<file path="src/rtl/crc_pkg.sv">
// Shared definitions for the serial CRC generator and its deserializer.
package crc_pkg;

  localparam int unsigned LFSR_WIDTH_DEF = 8;

  typedef enum logic {
    IDLE  = 1'b0,
    SHIFT = 1'b1
  } state_e;

  // Bit counter must hold the values 0..width.
  function automatic int unsigned cnt_width(input int unsigned width);
    return $clog2(width + 1);
  endfunction

  localparam int unsigned CNT_W_DEF = cnt_width(LFSR_WIDTH_DEF);

endpackage

</file>
<file path="src/rtl/crc_deserializer.sv">
// Collects an LSB-first serial CRC into a parallel word behind a one-entry
// valid/ready register, and counts words that differ from the expected CRC.
module crc_deserializer
  import crc_pkg::*;
#(
  parameter int unsigned LFSR_WIDTH    = LFSR_WIDTH_DEF,
  parameter int unsigned ERR_CNT_WIDTH = 8
) (
  input  logic                     CLK,
  input  logic                     RST,
  input  logic                     CRC_IN,
  input  logic                     VALID_IN,
  input  logic [LFSR_WIDTH-1:0]    EXP_CRC,
  output logic [LFSR_WIDTH-1:0]    OUT_DATA,
  output logic                     OUT_VALID,
  input  logic                     OUT_READY,
  output logic                     MATCH,
  output logic                     ERR_SHORT,
  output logic                     OVERRUN,
  output logic [ERR_CNT_WIDTH-1:0] ERR_CNT
);

  localparam int unsigned CNT_W = cnt_width(LFSR_WIDTH);
  localparam int unsigned SH_W  = LFSR_WIDTH - 1;

  state_e                   state_q, state_d;
  logic [CNT_W-1:0]         cnt_q, cnt_d;
  logic [SH_W-1:0]          shreg_q, shreg_d;
  logic [LFSR_WIDTH-1:0]    data_q, data_d;
  logic                     valid_q, valid_d;
  logic                     match_q, match_d;
  logic                     err_short_q, err_short_d;
  logic                     overrun_q, overrun_d;
  logic [ERR_CNT_WIDTH-1:0] err_cnt_q, err_cnt_d;
  logic                     complete_c;
  logic                     word_match_c;
  logic [LFSR_WIDTH-1:0]    word_c;

  // Next-state: bit assembly, then output register / handshake.
  always_comb begin
    state_d      = state_q;
    cnt_d        = cnt_q;
    shreg_d      = shreg_q;
    data_d       = data_q;
    valid_d      = valid_q;
    match_d      = match_q;
    err_short_d  = 1'b0;
    overrun_d    = 1'b0;
    err_cnt_d    = err_cnt_q;
    complete_c   = 1'b0;
    word_c       = {CRC_IN, shreg_q};
    word_match_c = (word_c == EXP_CRC);

    case (state_q)
      IDLE: begin
        if (VALID_IN) begin
          shreg_d[0] = CRC_IN;
          cnt_d      = CNT_W'(1);
          state_d    = SHIFT;
        end
      end
      SHIFT: begin
        if (VALID_IN) begin
          if (cnt_q == CNT_W'(LFSR_WIDTH - 1)) begin
            // Last bit bypasses the shift register straight into the word.
            complete_c = 1'b1;
            cnt_d      = '0;
            state_d    = IDLE;
          end else begin
            for (int unsigned i = 0; i < SH_W; i++) begin
              if (cnt_q == CNT_W'(i)) shreg_d[i] = CRC_IN;
            end
            cnt_d = cnt_q + CNT_W'(1);
          end
        end else begin
          err_short_d = 1'b1;
          cnt_d       = '0;
          state_d     = IDLE;
        end
      end
      default: state_d = IDLE;
    endcase

    if (valid_q && OUT_READY) valid_d = 1'b0;

    if (complete_c) begin
      if (!valid_q || OUT_READY) begin
        data_d  = word_c;
        match_d = word_match_c;
        valid_d = 1'b1;
        if (!word_match_c && (err_cnt_q != '1)) err_cnt_d = err_cnt_q + ERR_CNT_WIDTH'(1);
      end else begin
        overrun_d = 1'b1;
      end
    end
  end

  always_ff @(posedge CLK or negedge RST) begin
    if (!RST) begin
      state_q     <= IDLE;
      cnt_q       <= '0;
      shreg_q     <= '0;
      data_q      <= '0;
      valid_q     <= 1'b0;
      match_q     <= 1'b0;
      err_short_q <= 1'b0;
      overrun_q   <= 1'b0;
      err_cnt_q   <= '0;
    end else begin
      state_q     <= state_d;
      cnt_q       <= cnt_d;
      shreg_q     <= shreg_d;
      data_q      <= data_d;
      valid_q     <= valid_d;
      match_q     <= match_d;
      err_short_q <= err_short_d;
      overrun_q   <= overrun_d;
      err_cnt_q   <= err_cnt_d;
    end
  end

  assign OUT_DATA  = data_q;
  assign OUT_VALID = valid_q;
  assign MATCH     = match_q;
  assign ERR_SHORT = err_short_q;
  assign OVERRUN   = overrun_q;
  assign ERR_CNT   = err_cnt_q;

endmodule

</file>
<file path="config.mk">
export PLATFORM = ihp-sg13g2
export DESIGN_NAME = crc_deserializer
export DESIGN_NICKNAME = d
export VERILOG_FILES = /design/src/rtl/crc_pkg.sv /design/src/rtl/crc_deserializer.sv
export SDC_FILE = /design/constraint.sdc
export NUM_CORES = 1
export LEC_CHECK = 0
export ABC_AREA = 1
export BUFFER_PORTS_ARGS = -buffer_cell sg13g2_buf_2
export CAP_MARGIN = 40
export CORE_MARGIN = 35
export CORE_UTILIZATION = 40
export CTS_BUF_LIST = sg13g2_buf_16
export CTS_CLUSTER_DIAMETER = 100
export DETAILED_ROUTE_END_ITERATION = 8
export GPL_TIMING_DRIVEN = 0
export SLEW_MARGIN = 20
export SYNTH_ARGS = -nofsm -noshare
export SYNTH_HDL_FRONTEND = slang
export SYNTH_SLANG_ARGS = --single-unit
</file>
<file path="constraint.sdc">
create_clock -name CLK -period 2.5 [get_ports CLK]
set_clock_uncertainty 0.05 [all_clocks]
set_input_delay 0.125 -clock CLK [delete_from_list [all_inputs] [get_ports CLK]]
set_output_delay 0.125 -clock CLK [all_outputs]
set_load 0.02 [all_outputs]
</file>
==> metrics.txt <==
# TYPE chip_impl_metric gauge
chip_impl_info{name="run_status",value="complete, no violations"} 1
chip_impl_metric{name="layout.cells.non_filler",unit=""} 210
chip_impl_metric{name="fillers",unit=""} 372
chip_impl_metric{name="final.period_utilization",unit="%"} 56.1
chip_impl_metric{name="final_hold_viol_count",unit=""} 0
chip_impl_metric{name="crit_required",unit="ns"} 2.49
chip_impl_metric{name="hpwl_detailed",unit="mm"} 4.45
chip_impl_metric{name="routed-wl-metal3",unit="mm"} 2.22
chip_impl_metric{name="postCtsSetupBuffers",unit=""} 0
chip_impl_info{name="slowest_stage",value="sg13g2_dfrbpq_1"} 1
chip_impl_metric{name="drv_fanout",unit=""} 0
chip_impl_metric{name="globalplace.congestion",unit=""} 0.504
chip_impl_info{name="cts_tree",value="built"} 1
chip_impl_info{name="synth_common_cells",value="sg13g2_nand2_1 (36), sg13g2_dfrbpq_1 (32), sg13g2_inv_1 (17)"} 1
chip_impl_metric{name="routed-wl-metal4",unit="um"} 37
chip_impl_metric{name="pins_over_slew_limit",unit=""} 0
chip_impl_metric{name="synth-seq-area-share",unit="%"} 57.2
chip_impl_metric{name="grt_pass1_vias",unit=""} 1259
chip_impl_metric{name="detailed_route_wl",unit="mm"} 5.49
chip_impl_metric{name="synth_fp_nets",unit=""} 174
chip_impl_metric{name="ctsResizeCount",unit=""} 0
chip_impl_metric{name="overflow",unit=""} 0
chip_impl_info{name="post-synth-top-area-cell",value="sg13g2_dfrbpq_1"} 1
chip_impl_metric{name="cts-hold-fix-buffers",unit=""} 0
chip_impl_metric{name="finalSetupViolations",unit=""} 0
chip_impl_metric{name="instance_area_at_placement",unit="sq mm"} 0.00309
chip_impl_metric{name="yosys_warnings",unit=""} 1
chip_impl_metric{name="design_power_total",unit="mW"} 1.52
chip_impl_metric{name="ys_ff_latch",unit=""} 32
chip_impl_metric{name="synth_area_per_cell",unit="sq um"} 17.0
chip_impl_info{name="synth_top_cells_by_area",value="sg13g2_dfrbpq_1 (57%), sg13g2_nand2_1 (9.5%), sg13g2_xnor2_1 (5.3%)"} 1
chip_impl_metric{name="pwr_density_cell",unit="mW/mm^2"} 436
chip_impl_metric{name="routed-via-count",unit=""} 1201
chip_impl_metric{name="critPathArrivalTime",unit="ns"} 1.39
chip_impl_info{name="critical_path_class",value="reg -> reg"} 1
chip_impl_metric{name="critical_path_peak_fanout",unit=""} 8
chip_impl_metric{name="antenna_left",unit=""} 0
chip_impl_metric{name="max-slew-margin-rel",unit="%"} 90.5
chip_impl_metric{name="tapCellCount",unit=""} 0
chip_impl_metric{name="post_synth_inst_count",unit=""} 161
chip_impl_metric{name="wire_per_inst",unit="um"} 26.2
chip_impl_metric{name="initial_core_utilization",unit="%"} 41.8
chip_impl_metric{name="vdd_drop_max",unit="mV"} 1.72
chip_impl_metric{name="groute.usage.overall",unit="%"} 3.36
chip_impl_metric{name="dieHeight",unit="um"} 153
chip_impl_info{name="synthMostInstantiatedCell",value="sg13g2_nand2_1"} 1
chip_impl_metric{name="metal2_length",unit="mm"} 3.24
chip_impl_metric{name="nNetsFinal",unit=""} 225
chip_impl_info{name="critical_path.cell_chain",value="nand2_2, nor2_2, nand3_1, a21oi_2, buf_1, nand2_2, nand2_1, nand2_1"} 1
chip_impl_metric{name="max_slew.worst_pin.slew",unit="ns"} 0.239
chip_impl_metric{name="number_of_antenna_violations_at_the_first_check_in_global_routing",unit=""} 0
chip_impl_info{name="min-delay-path-class",value="in -> reg"} 1
chip_impl_metric{name="die_area",unit="sq mm"} 0.0233
chip_impl_metric{name="clk_latency",unit="ns"} 0.16
chip_impl_metric{name="post-place-cells",unit=""} 201
chip_impl_metric{name="critical-path-max-stage-delay",unit="ns"} 0.25
chip_impl_metric{name="diodes",unit=""} 0
chip_impl_metric{name="maxClockFrequency",unit="MHz"} 713
chip_impl_metric{name="violation_count_after_the_first_detailed_route_iteration",unit=""} 70
chip_impl_metric{name="clk_path_buf_depth",unit=""} 2
chip_impl_info{name="synth_flop_type",value="sg13g2_dfrbpq_1"} 1
chip_impl_info{name="highest_layer",value="Metal4"} 1
chip_impl_metric{name="clock_sink_count",unit=""} 32
chip_impl_metric{name="number_of_buffers_inserted_during_clock_tree_synthesis",unit=""} 9
chip_impl_metric{name="power.internal",unit="mW"} 1.29
chip_impl_metric{name="max-cap-violations",unit=""} 0
chip_impl_info{name="ctsRootBufferMaster",value="sg13g2_buf_16"} 1
chip_impl_metric{name="final.setup.tns",unit="ns"} 0
chip_impl_info{name="timing.critical_path.to_type",value="flop"} 1
chip_impl_metric{name="grt_start_max_net_pins",unit=""} 9
chip_impl_info{name="critical-path-top-delay-family",value="simple AND/OR/NAND/NOR gates"} 1
chip_impl_metric{name="portBuffers",unit=""} 32
chip_impl_info{name="grt_setup_unrepaired",value="no"} 1
chip_impl_metric{name="share_of_cells_above_drive_strength_1",unit="%"} 22.4
chip_impl_metric{name="power_switching_share",unit="%"} 15.6
chip_impl_metric{name="power.leakage",unit="nW"} 214
chip_impl_metric{name="drcViolationCount",unit=""} 0
chip_impl_metric{name="clk_pin_slew",unit="ns"} 0.02
chip_impl_metric{name="global_route_wire_length_before_repair",unit="mm"} 8.59
chip_impl_metric{name="core.rowCount",unit=""} 21
chip_impl_metric{name="critical_path.n_buffers_inverters",unit=""} 1
chip_impl_metric{name="combPwrFrac",unit="%"} 4.7
chip_impl_metric{name="netlist_area",unit="sq mm"} 0.00274
chip_impl_metric{name="finalInstanceArea",unit="sq mm"} 0.00350
chip_impl_metric{name="placeableCoreArea",unit="sq mm"} 0.00655
chip_impl_metric{name="share_clk_of_total_power",unit="%"} 45.9
chip_impl_metric{name="min_period",unit="ns"} 1.40
chip_impl_metric{name="yosys.area.top_type_share",unit="%"} 57.2
chip_impl_metric{name="yosys.cell_types.count",unit=""} 21
chip_impl_metric{name="detail_route.first_pass.iterations",unit=""} 4
chip_impl_metric{name="die_w",unit="um"} 153
chip_impl_metric{name="htree_num_levels",unit=""} 3
chip_impl_metric{name="ioPinCount",unit=""} 33
chip_impl_metric{name="area_growth_syn_to_layout",unit="%"} 27.6
chip_impl_metric{name="avgViaCountPerCell",unit=""} 5.72
chip_impl_metric{name="power_switching",unit="uW"} 238
chip_impl_info{name="worstSetupStartpointType",value="flop"} 1
chip_impl_metric{name="seq_pwr_share",unit="%"} 49.3
==> registers in the layout, indices dropped and copies added (netlist names) <==
| name | count |
|---|---|
| ERR_SHORT | 1 |
| state_q | 1 |
| MATCH | 1 |
| ERR_CNT | 8 |
| cnt_q | 4 |
| OVERRUN | 1 |
| OUT_VALID | 1 |
| shreg_q | 7 |
| OUT_DATA | 8 |
==> per-layer routing <==
metal   vias up  track usage, %
Metal5        -               0
Metal4        0               0
Metal3        6            4.86
Metal2      544            9.02
Metal1      651               -
==> metrics by stage <==
stage               hold slack [ns]  util (%)  setup slack, ns
finish                       0.0624      53.3             1.10
global route                 0.0573      53.3            0.946
CTS                          0.0535      53.3             1.09
detailed placement            0.225      47.1             1.11
global placement              0.216      46.2             1.18
floorplan                     0.131         -             1.40
==> path summary, 6_finish.rpt <==
check	end	cells past startpoint	from	slack, ns
min	ERR_SHORT$_DFF_PN0_	2	VALID_IN	0.06
max	ERR_CNT[2]$_DFFE_PN0P_	8	cnt_q[0]$_DFFE_PN0P_	1.10
max in group asynchronous	OUT_DATA[1]$_DFFE_PN0P_	3	RST	1.87
max reg2reg	ERR_CNT[2]$_DFFE_PN0P_	8	cnt_q[0]$_DFFE_PN0P_	1.10
min in group asynchronous	OUT_DATA[6]$_DFFE_PN0P_	3	RST	0.37
min reg2reg	cnt_q[3]$_DFFE_PN0P_	2	cnt_q[3]$_DFFE_PN0P_	0.23
==> power groups by stage <==
stage	registers [mW]	logic [mW]	clock network [mW]
floorplan	0.755	0.0420	0
global placement	0.755	0.0669	0
detailed placement	0.758	0.0725	0
CTS	0.753	0.0732	0.710
global route	0.755	0.0813	0.732
finish	0.752	0.0723	0.701
==> placed cells by master, fill, tap and decap left out, types with 9 or more instances in the layout <==
| cell type | count |
|---|---|
| sg13g2_nand2_1 | 36 |
| sg13g2_nand3_1 | 12 |
| sg13g2_buf_16 | 9 |
| sg13g2_nor2_1 | 13 |
| sg13g2_o21ai_1 | 11 |
| sg13g2_buf_1 | 10 |
| sg13g2_xnor2_1 | 10 |
| sg13g2_dfrbpq_1 | 32 |
| sg13g2_inv_1 | 17 |
| sg13g2_buf_2 | 32 |
==> cell families after synthesis <==
| group | synth area share [%] |
|---|---|
| flip-flops | 57.2 |
| AND/OR/NAND/NOR | 22.2 |
| XOR/XNOR | 6.36 |
| buffers and inverters | 3.91 |
| multiplexers | 3.97 |
| AO/OA/AOI/OAI | 6.36 |
==> layout make-up <==
cell class	instances	area (sq um)	area share, %
multi-input cells	110	1070	30.5
plain buffers	2	14.5	0.415
repair buffers	40	348	9.96
inverters	17	92.5	2.65
flip-flops and latches	32	1570	44.8
clock buffers	9	408	11.7
Note: power is estimated with default switching activity, not from simulation.
